===== src/rtl/otp_prog_ctrl.sv =====
// Host-side sequencer for the OTP macro: turns one req into the VPP/CS/strobe timing sequence.
// Optional program-verify read-back is enabled with `define OTP_VERIFY_EN (adds vfy_err).
module otp_prog_ctrl #(
    parameter logic [15:0] T_VPP   = 16'd64,
    parameter logic [15:0] T_CS_SU = 16'd320,
    parameter logic [15:0] T_PROG  = 16'd15000,
    parameter logic [15:0] T_READ  = 16'd120,
    parameter logic [15:0] T_HOLD  = 16'd64
) (
    input  logic       CLK,
    input  logic       RST,
    input  logic       req,
    input  logic       wr,
    input  logic [6:0] addr,
    input  logic [7:0] wdata,
    output logic       busy,
    output logic       done,
    output logic [7:0] rdata,
    output logic       VPP,
    output logic       CS,
    output logic       PROG,
    output logic       READ,
    output logic [6:0] ADR,
    output logic [7:0] DIN,
    input  logic [7:0] DO
`ifdef OTP_VERIFY_EN
    ,
    output logic       vfy_err
`endif
);

    typedef enum logic [2:0] {
        S_IDLE, S_VPP_ON, S_CS_SU, S_PULSE, S_STB_HOLD, S_CS_OFF, S_DONE, S_VFY_GAP
    } state_t;

    state_t      r_state;
    logic [15:0] r_cnt;
    logic        r_wr;
    logic        r_busy;
    logic        r_done;
    logic [7:0]  r_rdata;
    logic        r_vpp;
    logic        r_cs;
    logic        r_prog;
    logic        r_read;
    logic [6:0]  r_adr;
    logic [7:0]  r_din;
`ifdef OTP_VERIFY_EN
    logic        r_vfy;
    logic        r_vfy_err;
`endif

    logic [15:0] w_lim;
    logic        w_last;

    // Untimed states use a limit of 0 so the counter simply sits at 0 there.
    always_comb begin
        w_lim = 16'd0;
        case (r_state)
            S_VPP_ON:              w_lim = T_VPP - 16'd1;
            S_CS_SU:               w_lim = T_CS_SU - 16'd1;
            S_PULSE:               w_lim = r_wr ? (T_PROG - 16'd1) : (T_READ - 16'd1);
            S_STB_HOLD, S_CS_OFF:  w_lim = T_HOLD - 16'd1;
            default:               w_lim = 16'd0;
        endcase
    end

    assign w_last = (r_cnt == w_lim);

    always_ff @(posedge CLK or negedge RST) begin
        if (!RST) begin
            r_state   <= S_IDLE;
            r_cnt     <= 16'd0;
            r_wr      <= 1'b0;
            r_busy    <= 1'b0;
            r_done    <= 1'b0;
            r_rdata   <= 8'd0;
            r_vpp     <= 1'b0;
            r_cs      <= 1'b0;
            r_prog    <= 1'b0;
            r_read    <= 1'b0;
            r_adr     <= 7'd0;
            r_din     <= 8'd0;
`ifdef OTP_VERIFY_EN
            r_vfy     <= 1'b0;
            r_vfy_err <= 1'b0;
`endif
        end else begin
            r_done <= 1'b0;
            r_cnt  <= w_last ? 16'd0 : r_cnt + 16'd1;
            case (r_state)
                S_IDLE: begin
                    if (req) begin
                        r_wr    <= wr;
                        r_adr   <= addr;
                        r_din   <= wdata;
                        r_busy  <= 1'b1;
                        r_vpp   <= 1'b1;
                        r_state <= S_VPP_ON;
`ifdef OTP_VERIFY_EN
                        r_vfy   <= 1'b0;
`endif
                    end
                end
                S_VPP_ON: begin
                    if (w_last) begin
                        r_cs    <= 1'b1;
                        r_state <= S_CS_SU;
                    end
                end
                S_CS_SU: begin
                    if (w_last) begin
                        r_prog  <= r_wr;
                        r_read  <= ~r_wr;
                        r_state <= S_PULSE;
                    end
                end
                S_PULSE: begin
                    if (w_last) begin
                        // DO is sampled on the final cycle while READ is still asserted.
                        if (!r_wr) r_rdata <= DO;
                        r_prog  <= 1'b0;
                        r_read  <= 1'b0;
                        r_state <= S_STB_HOLD;
                    end
                end
                S_STB_HOLD: begin
                    if (w_last) begin
                        r_cs    <= 1'b0;
                        r_state <= S_CS_OFF;
                    end
                end
                S_CS_OFF: begin
                    if (w_last) begin
                        r_vpp <= 1'b0;
`ifdef OTP_VERIFY_EN
                        if (r_wr) begin
                            // Program done: re-run the sequence as a read of the same byte.
                            r_wr    <= 1'b0;
                            r_vfy   <= 1'b1;
                            r_state <= S_VFY_GAP;
                        end else begin
                            r_vfy_err <= r_vfy && (r_rdata != r_din);
                            r_done    <= 1'b1;
                            r_state   <= S_DONE;
                        end
`else
                        r_done  <= 1'b1;
                        r_state <= S_DONE;
`endif
                    end
                end
                S_VFY_GAP: begin
                    r_vpp   <= 1'b1;
                    r_state <= S_VPP_ON;
                end
                S_DONE: begin
                    r_busy  <= 1'b0;
                    r_state <= S_IDLE;
                end
                default: r_state <= S_IDLE;
            endcase
        end
    end

    assign busy  = r_busy;
    assign done  = r_done;
    assign rdata = r_rdata;
    assign VPP   = r_vpp;
    assign CS    = r_cs;
    assign PROG  = r_prog;
    assign READ  = r_read;
    assign ADR   = r_adr;
    assign DIN   = r_din;
`ifdef OTP_VERIFY_EN
    assign vfy_err = r_vfy_err;
`endif

`ifndef SYNTHESIS
    initial begin
        if (T_CS_SU < 16'd300)
            $error("otp_prog_ctrl: T_CS_SU=%0d below 300", T_CS_SU);
        if (T_PROG < 16'd10000 || T_PROG > 16'd20000)
            $error("otp_prog_ctrl: T_PROG=%0d outside 10000..20000", T_PROG);
        if (T_READ < 16'd100)
            $error("otp_prog_ctrl: T_READ=%0d below 100", T_READ);
        if (T_HOLD < 16'd50)
            $error("otp_prog_ctrl: T_HOLD=%0d below 50", T_HOLD);
    end
`endif

endmodule


===== config.mk =====
export PLATFORM = asap7
export DESIGN_NAME = otp_prog_ctrl
export DESIGN_NICKNAME = d
export VERILOG_FILES = /design/src/rtl/otp_prog_ctrl.sv
export SDC_FILE = /design/constraint.sdc
export NUM_CORES = 1
export LEC_CHECK = 0
export BUFFER_PORTS_ARGS = -buffer_cell BUFx2_ASAP7_75t_R
export CELL_PAD_IN_SITES_DETAIL_PLACEMENT = 0
export CELL_PAD_IN_SITES_GLOBAL_PLACEMENT = 2
export CORE_ASPECT_RATIO = 1.2
export CORE_MARGIN = 1
export CORE_UTILIZATION = 37
export CORNER = BC
export DETAILED_ROUTE_END_ITERATION = 12
export PLACE_DENSITY_LB_ADDON = 0.25
export SLEW_MARGIN = 20
export SYNTH_ARGS = -nofsm -noshare
export SYNTH_HDL_FRONTEND = slang
export SYNTH_SLANG_ARGS = --single-unit

===== constraint.sdc =====
# times in ps, capacitances in fF
create_clock -name CLK -period 330 [get_ports CLK]
set_clock_uncertainty 20 [all_clocks]
set_input_delay 33 -clock CLK [delete_from_list [all_inputs] [get_ports CLK]]
set_output_delay 33 -clock CLK [all_outputs]
set_load 5 [all_outputs]

# Yosys cells after proc, flatten, opt, wreduce, memory -nomap -nowiden
# Index checks and enable logic that the tools add are counted.
totals:
  register_bits: 49
  input_bits: 27
  out_inout_bits: 29
  elab_cells: 63
classes:
  muxes: 22
  eq_ne: 14
  add_sub_neg: 1
  bitwise_logic: 1
  n_reduce_logical: 13
ops:
  columns: ["cell", "count"]
  rows:
  - ["one-hot mux 14 bit (3 select lines)", 1]
  - ["one-hot mux 3 bit (8 select lines)", 1]
  - ["2-to-1 mux 3 bit", 6]
  - ["adder 16 x 1 -> 16 bit (second input constant)", 1]
  - ["equality test 16 bit", 1]
  - ["2-to-1 mux 16 bit", 1]
  - ["2-to-1 mux 14 bit", 1]
  - ["equality test 3 bit (second input constant)", 4]
  - ["!= test 2 bit (second input constant)", 6]
  - ["AND reduction 3 bit", 4]
  - ["one-hot mux 1 bit (2 select lines)", 4]
  - ["2-to-1 mux 1 bit", 7]
  - ["equality test 3 x 2 -> 1 bit (second input constant)", 2]
  - ["AND reduction 6 bit", 1]
  - ["nonzero test 2 bit", 3]
  - ["AND reduction 2 bit", 2]
  - ["equality test 3 x 1 -> 1 bit (second input constant)", 1]
  - ["logical NOT 3 bit", 1]
  - ["one-hot mux 1 bit (3 select lines)", 1]
  - ["nonzero test 3 bit", 1]
  - ["OR reduction 3 bit", 1]
  - ["inverter 1 bit", 1]

# Longest topological paths before layout
# Gate-level depths: netlist (run 1).
depth:
  word_depth: 6
  depth_mapped: 9
  depth_no_buf: 6

# Worst setup path before layout (run 1)
# Ideal clock, no wire load.
synth_timing:
  path_type: "register to register"
  startpoint: "register r_cnt[0]"
  endpoint: "register r_cnt[15]"
  setup_time_ps: 14.7
  path_buffers: 0
  synth_period_minus_slack_ps: 281.4
  path_slack_ps: 48.6
  arrival_time_ps: 246.8
  stages_incl_launch_ff: 7
  required_ps: 295.3
  cell_sequence: "DFFASRHQNx1 OR3x1 OR3x1 OR4x1 OR5x1 OR4x1 XOR2x2"
synth_between:
  elab_chain_cells: 2
  elab_cells_between_ends: 3
  classes_between: "1 x add/sub; 1 x eq/ne; 1 x mux"
synth_rtl:
  columns: ["element", "line_no", "text"]
  rows:
  - ["start, declared", "37", "logic [15:0] r_cnt;"]
  - ["start signal, assigned", "90", "r_cnt <= w_last ? 16'd0 : r_cnt + 16'd1;"]
  - ["adder 16 x 1 -> 16 bit / equality test 16 bit (equally long branches)", "90, 68", null]
  - ["2-to-1 mux 16 bit (*)", "90", null]
# Every way passes the cells marked *; elsewhere a longest branch is shown, timed or not.
# A chain may end at the register's enable or synchronous reset.

# Worst setup path in the final report (run 1)
# Ends and elaborated chain as after synthesis.

==> results of run 1 <==
-- critical path, cell delays in order (launching register included) --
cell         delay [ps]
DFFASRHQNx1          54
OR3x1                31
OR3x1                33
OR4x1                40
OR5x1                48
OR4x1                31
XOR2x2               25
-- power by group --
part / total (uW) / switching [uW] / internal (uW) / leakage [uW]
Sequential: 357 / 60.4 / 297 / 0.00558
Combinational: 592 / 334 / 258 / 0.0208
Clock: 139 / 77.8 / 61.5 / 0.000756
-- area by class of cell --
| class | count | area (um^2) | share of cell area (%) |
|---|---|---|---|
| clock buffer | 6 | 0.744 | 1.41 |
| clock inverter | 2 | 0.190 | 0.360 |
| inverter | 51 | 2.23 | 4.24 |
| multi-input combinational | 172 | 18.6 | 35.3 |
| sequential | 49 | 18.6 | 35.3 |
| tap | 84 | 2.45 | 4.66 |
| tie | 49 | 2.14 | 4.07 |
| timing repair buffer | 103 | 7.70 | 14.6 |
-- final timing paths --
check / from / to / slack, ps / cells past startpoint
worst max-delay path: r_cnt[0] / r_cnt[15] / 35 / 6
worst min-delay path: wdata[3] / DIN[3] / 0.7 / 4
worst max register to register: r_cnt[0] / r_cnt[15] / 35 / 6
worst min register to register: rdata[4] / rdata[4] / 19 / 1
max in group asynchronous: RST / r_cnt[13] / 252 / 2
min in group asynchronous: RST / DIN[0] / 4 / 2
-- metrics by stage --
step           setup WS [ps]  utilization (%)  instance area [um^2]  hold slack [ps]  power [uW]
6_report                34.6             48.5                  52.6            0.710        1090
3_3_place_gp            42.0             45.3                  49.1             19.5         946
2_1_floorplan           48.6                -                  43.2            -3.90         836
3_5_place_dp            37.9             45.3                  49.1             19.8         947
5_1_grt                 27.8             48.5                  52.6            0.510        1130
4_1_cts                 34.9             48.5                  52.6           0.0374        1090
-- cell usage in the layout (no fill, tap or decap), types with 5 or more instances in the layout --
cell	Yosys	layout
BUFx2	20	90
INVx1	51	51
DFFASRHQNx1	49	49
TIEHIx1	1	49
AND3x1	26	26
AO21x1	21	21
AND4x1	16	16
BUFx3	2	13
AND2x2	11	11
OR3x1	10	10
OR4x1	10	10
OA21x2	10	10
AOI21x1	9	9
OAI21x1	8	8
XOR2x2	6	6
NAND2x1	6	6
AND5x1	6	6
OR5x1	5	5
XNOR2x2	5	5
BUFx4	0	5
-- routing by layer --
layer  GRT usage [%]  vias to the layer above
M1                 -                     1240
M3              13.8                      141
M7                 0                        -
M5              2.04                        0
M2              14.7                     1642
M6                 0                        0
M4              1.55                       42
-- sequential cells by signal (all words and copies together), names as in the netlist, 3 cells and up --
signal,count
r_state,3
r_cnt,16
ADR,7
DIN,8
rdata,8
-- repair_timing --
action | in CTS | in global routing
endpoints found under the hold margin | 26 | 0
hold buffers | 35 | 0
resized for setup | 0 | 0
-- kinds of logic (layout without fill, tap and decap cells) --
group,after synthesis,after routing,synth area share [%]
flip-flops,49,49,45.2
other,1,49,0.106
AND/OR/NAND/NOR,97,97,22.5
AO/OA/AOI/OAI,64,64,18.4
XOR/XNOR,11,11,4.30
buffers and inverters,73,162,9.41
==> summary.txt, run 1 <==
Logic synthesis
  • Sequential area share after synthesis: 45.2%
  • Area contributors post-synth: DFFASRHQNx1, AND3x1, INVx1, AO21x1, AND4x1
  • Dominant register cell in the synthesized netlist: DFFASRHQNx1
  • Cell variety after synth: 34
  • Post-synth ARST share: 100%
  • Synth Warn #: 1
  • Mean Syn Cell Area: 0.139 um^2
  • Top cell type's share of synthesized area: 45.2%
  • Cell area after synthesis: 41.1 um^2
  • Post-synthesis register bit count: 49
  • Top cells by count, synth: INVx1, DFFASRHQNx1, AND3x1
  • Area leader, netlist: DFFASRHQNx1
  • Count leader, synth: INVx1
  • Synthesized instance count: 295

Route
  • Post-DRT Antenna Nets: 0
  • M2 WL: 326 um
  • WL/cell: 1.57 um
  • Top sig layer: M5
  • DR vias: 3065
  • DRT iter0 DRCs: 84
  • M4 Routed Length: 46 um
  • Initial DRT Pass Iterations: 3
  • Post-Route WL: 812 um
  • WL M3: 406 um
  • Post-route DRC violation count: 0
  • Via density: 5.94

Floorplanning
  • Floorplan row count: 42
  • I/O pin count: 56
  • Initial Utilization: 37.9%
  • Core Region: 108 um^2
  • Die W: 11.6 um
  • Die ar.: 157 um^2
  • Die height: 13.5 um

Placement
  • RD Place Congestion: 0.526
  • Port bufs: 55
  • Final HPWL DP: 600 um
  • DP Cell Count: 473

Critical path
  • Startpoint types: flop
  • Worst Path Arrival: 307 ps
  • CP required: 342 ps
  • Worst setup EP type: flop
  • WS Path Type: flop to flop
  • Worst-path maximum fanout: 5

Global route
  • Number of global-route vias before repair: 3001
  • Gr usage total: 6.61%
  • Largest net degree at the start of global routing: 50
  • Congestion Overflow GR: 0
  • Global-route wire length before repair: 1370 um

Pwr
  • Lkg Pwr: 0.0271 uW
  • Peak supply drop: 7.53 mV
  • Power Dens Cells: 20700 nW/um^2

STA
  • Post-route minimum period: 295 ps
  • FMAX: 3.39 GHz
  • Period utilisation layout: 89.5%
  • Final Hold Vio Count: 0
  • RSZ-0062 raised after global routing: false
  • Sum of negative setup slack: 0 ps
  • Slew @ Worst Pin: 159 ps
  • Slew Viols, Final: 0
  • Final setup viols: 0
  • Slew HR: 50.2%

Finish
  • Post-route insts no fill: 516
  • Layout Area Growth over Synthesis: 28.1%
  • Share of layout cells above drive strength 1: 35.2%
  • Final-stage net count: 458
  • Antenna diodes: 0
  • Fillers: 601

Clock tree
  • Clk root buf: BUFx4
  • Worst skew pair latency: 44 ps
  • H-tree depth: 2
  • Setup bufs post-CTS: 0
  • Num CTS Buffers: 5
  • CTS tree: built
  • Sink Count: 49
  • Max clock buf depth: 2
  • CTS clk-pin slew, worst paths: 21 ps

Hold path
  • Min-delay worst type: input pin to flop

Job
  • MaxCap Viol Count: 0

Run status
  • Outcome: complete, no violations
No activity file was read; power rests on OpenSTA's default activity.
==> inputs of run 2 (changes only) <==
--- a/config.mk
+++ b/config.mk
@@ -13,6 +13,7 @@
 export CORE_UTILIZATION = 37
 export CORNER = BC
 export DETAILED_ROUTE_END_ITERATION = 12
+export HOLD_SLACK_MARGIN = 8.0
 export PLACE_DENSITY_LB_ADDON = 0.25
 export SLEW_MARGIN = 20
 export SYNTH_ARGS = -nofsm -noshare
==> run 2 against run 1 <==
Against the previous run: clock power about the same; die area unchanged; power increased by 0.33%; highest routed layer unchanged; utilization increased by 1.0 points; flip-flop and latch count unchanged; sequential power about the same; largest cell class unchanged; critical endpoint unchanged; design area increased by 2.1%; sequential share of layout area decreased by 0.72 points; routed wire length increased by 2.3%; cell count increased by 2.9%.
==> summary.txt, run 2 (same netlist as run 1, synthesis figures left out) <==
STA
  • Final setup viols: 0 (unchanged)
  • Sum of negative setup slack: 0 ps (unchanged)
  • Final Hold Vio Count: 0 (unchanged)
  • Slew Viols, Final: 0 (unchanged)
  • Slew @ Worst Pin: 159 ps (about the same)
  • Setup ws final: 34.4 ps (was 34.6 ps)
  • WHS: 4.66 ps (was 0.710 ps)
  • Slew HR: 50.3% (was 50.2%)
  • Period utilisation layout: 89.6% (was 89.5%)
  • RSZ-0062 raised after global routing: false (unchanged)
  • Post-route minimum period: 296 ps (was 295 ps)
  • FMAX: 3.38 GHz (was 3.39 GHz)

Pwr
  • Power Dens Cells: 20300 nW/um^2 (was 20700 nW/um^2)
  • Peak supply drop: 7.56 mV (was 7.53 mV)
  • Lkg Pwr: 0.0277 uW (was 0.0271 uW)

Clock tree
  • Num CTS Buffers: 5 (unchanged)
  • CTS clk-pin slew, worst paths: 21 ps (about the same)
  • Worst skew pair latency: 44 ps (about the same)
  • Sink Count: 49 (unchanged)
  • H-tree depth: 2 (unchanged)
  • Max clock buf depth: 2 (unchanged)
  • CTS tree: built (unchanged)
  • Clk root buf: BUFx4 (unchanged)

Floorplanning
  • Core Region: 108 um^2 (unchanged)
  • Die height: 13.5 um (unchanged)
  • I/O pin count: 56 (unchanged)
  • Floorplan row count: 42 (unchanged)
  • Die W: 11.6 um (unchanged)
  • Die ar.: 157 um^2 (unchanged)
  • Initial Utilization: 37.9% (unchanged)

Placement
  • RD Place Congestion: 0.526 (unchanged)
  • Final HPWL DP: 600 um (unchanged)
  • Port bufs: 55 (unchanged)
  • Placed inst area: 49.1 um^2 (unchanged)
  • Setup Slack @ Placement: 37.9 ps (unchanged)
  • DP Cell Count: 473 (unchanged)

Route
  • Post-DRT Antenna Nets: 0 (unchanged)
  • WL/cell: 1.56 um (was 1.57 um)
  • Post-Route WL: 831 um (was 812 um)
  • Post-route DRC violation count: 0 (unchanged)
  • Initial DRT Pass Iterations: 3 (unchanged)
  • DR vias: 3127 (was 3065)
  • Via density: 5.89 (was 5.94)
  • DRT iter0 DRCs: 74 (was 84)

Hold path
  • Min-delay worst type: input pin to async pin (was input pin to flop)

Finish
  • Layout Area Growth over Synthesis: 30.8% (was 28.1%)
  • Max FFs per register: 16 (unchanged)
  • Design area: 53.7 um^2 (was 52.6 um^2)
  • Share of layout cells above drive strength 1: 37.4% (was 35.2%)
  • Fillers: 599 (was 601)
  • Most common cell after layout, fill and taps aside: BUFx2 (unchanged)
  • Most frequent cells in the layout: BUFx2, INVx1, DFFASRHQNx1, TIEHIx1, AND3x1 (unchanged)
  • Post-route insts no fill: 531 (was 516)
  • Final-stage net count: 473 (was 458)
  • Top reg by flops: r_cnt (unchanged)
  • Antenna diodes: 0 (unchanged)

Critical path
  • WS Path Type: flop to flop (unchanged)
  • CP required: 342 ps (about the same)
  • Worst-path maximum fanout: 5 (unchanged)
  • Worst Path Arrival: 308 ps (was 307 ps)
  • R2R setup slack: 34 ps (was 35 ps)
  • Worst setup EP type: flop (unchanged)
  • Startpoint types: flop (unchanged)

Global route
  • Congestion Overflow GR: 0 (unchanged)
  • Number of global-route vias before repair: 3089 (was 3001)
  • Global-route wire length before repair: 1410 um (was 1370 um)
  • Largest net degree at the start of global routing: 50 (unchanged)
  • Gr usage total: 6.79% (was 6.61%)

Job
  • MaxCap Viol Count: 0 (unchanged)

Run status
  • Outcome: complete, no violations (unchanged)
[run 2: final timing paths]
kind                             endpoint  startpoint  cells past startpoint
worst min register to register   rdata[4]    rdata[4]                      1
worst min-delay path               DIN[0]         RST                      2
worst max-delay path            r_cnt[15]    r_cnt[0]                      6
max in group asynchronous       r_cnt[13]         RST                      2
min in group CLK                   ADR[1]     addr[1]                      5
worst max register to register  r_cnt[15]    r_cnt[0]                      6
[run 2: critical path, stage by stage (launching register included)]
cell,delay (ps)
DFFASRHQNx1,54
OR3x1,31
OR3x1,33
OR4x1,40
OR5x1,48
OR4x1,31
XOR2x2,25
[run 2: what timing repair did]
item / 4_1_cts / 5_1_grt
gates resized for setup: 0 / 0
setup buffers: 0 / 0
hold endpoints to repair: 74 / 0
hold buffers: 50 / 0
[run 2: power breakdown]
part / internal [uW] / switching (uW) / leakage, uW
Clock: 61.5 / 77.8 / 0.000756
Combinational: 261 / 335 / 0.0214
Sequential: 297 / 60.2 / 0.00558
Total: 620 / 473 / 0.0277
[run 2: per-layer routing]
metal / vias to the layer above / routed length (um) / track usage [%]
M3: 144 / 420 / 14.2
M4: 38 / 50 / 1.61
M7: - / 0 / 0
M1: 1270 / - / -
M5: 0 / 32 / 2.09
M2: 1675 / 327 / 15.1
M6: 0 / 0 / 0
[run 2: area by class of cell]
type	count	area [um^2]	area share (%)
clock buffers	6	0.744	1.38
clock inverters	2	0.190	0.353
inverters	51	2.23	4.15
multi-input cells	172	18.6	34.6
flip-flops and latches	49	18.6	34.6
well taps	84	2.45	4.56
tie cells	49	2.14	3.99
repair buffers	118	8.79	16.4
[run 2: through the flow]
step / total power [uW] / utilization, %
after floorplan: 836 / -
after global placement: 946 / 45.3
final: 1090 / 49.6
after CTS: 1100 / 49.6
after global routing: 1140 / 49.6
after detailed placement: 947 / 45.3
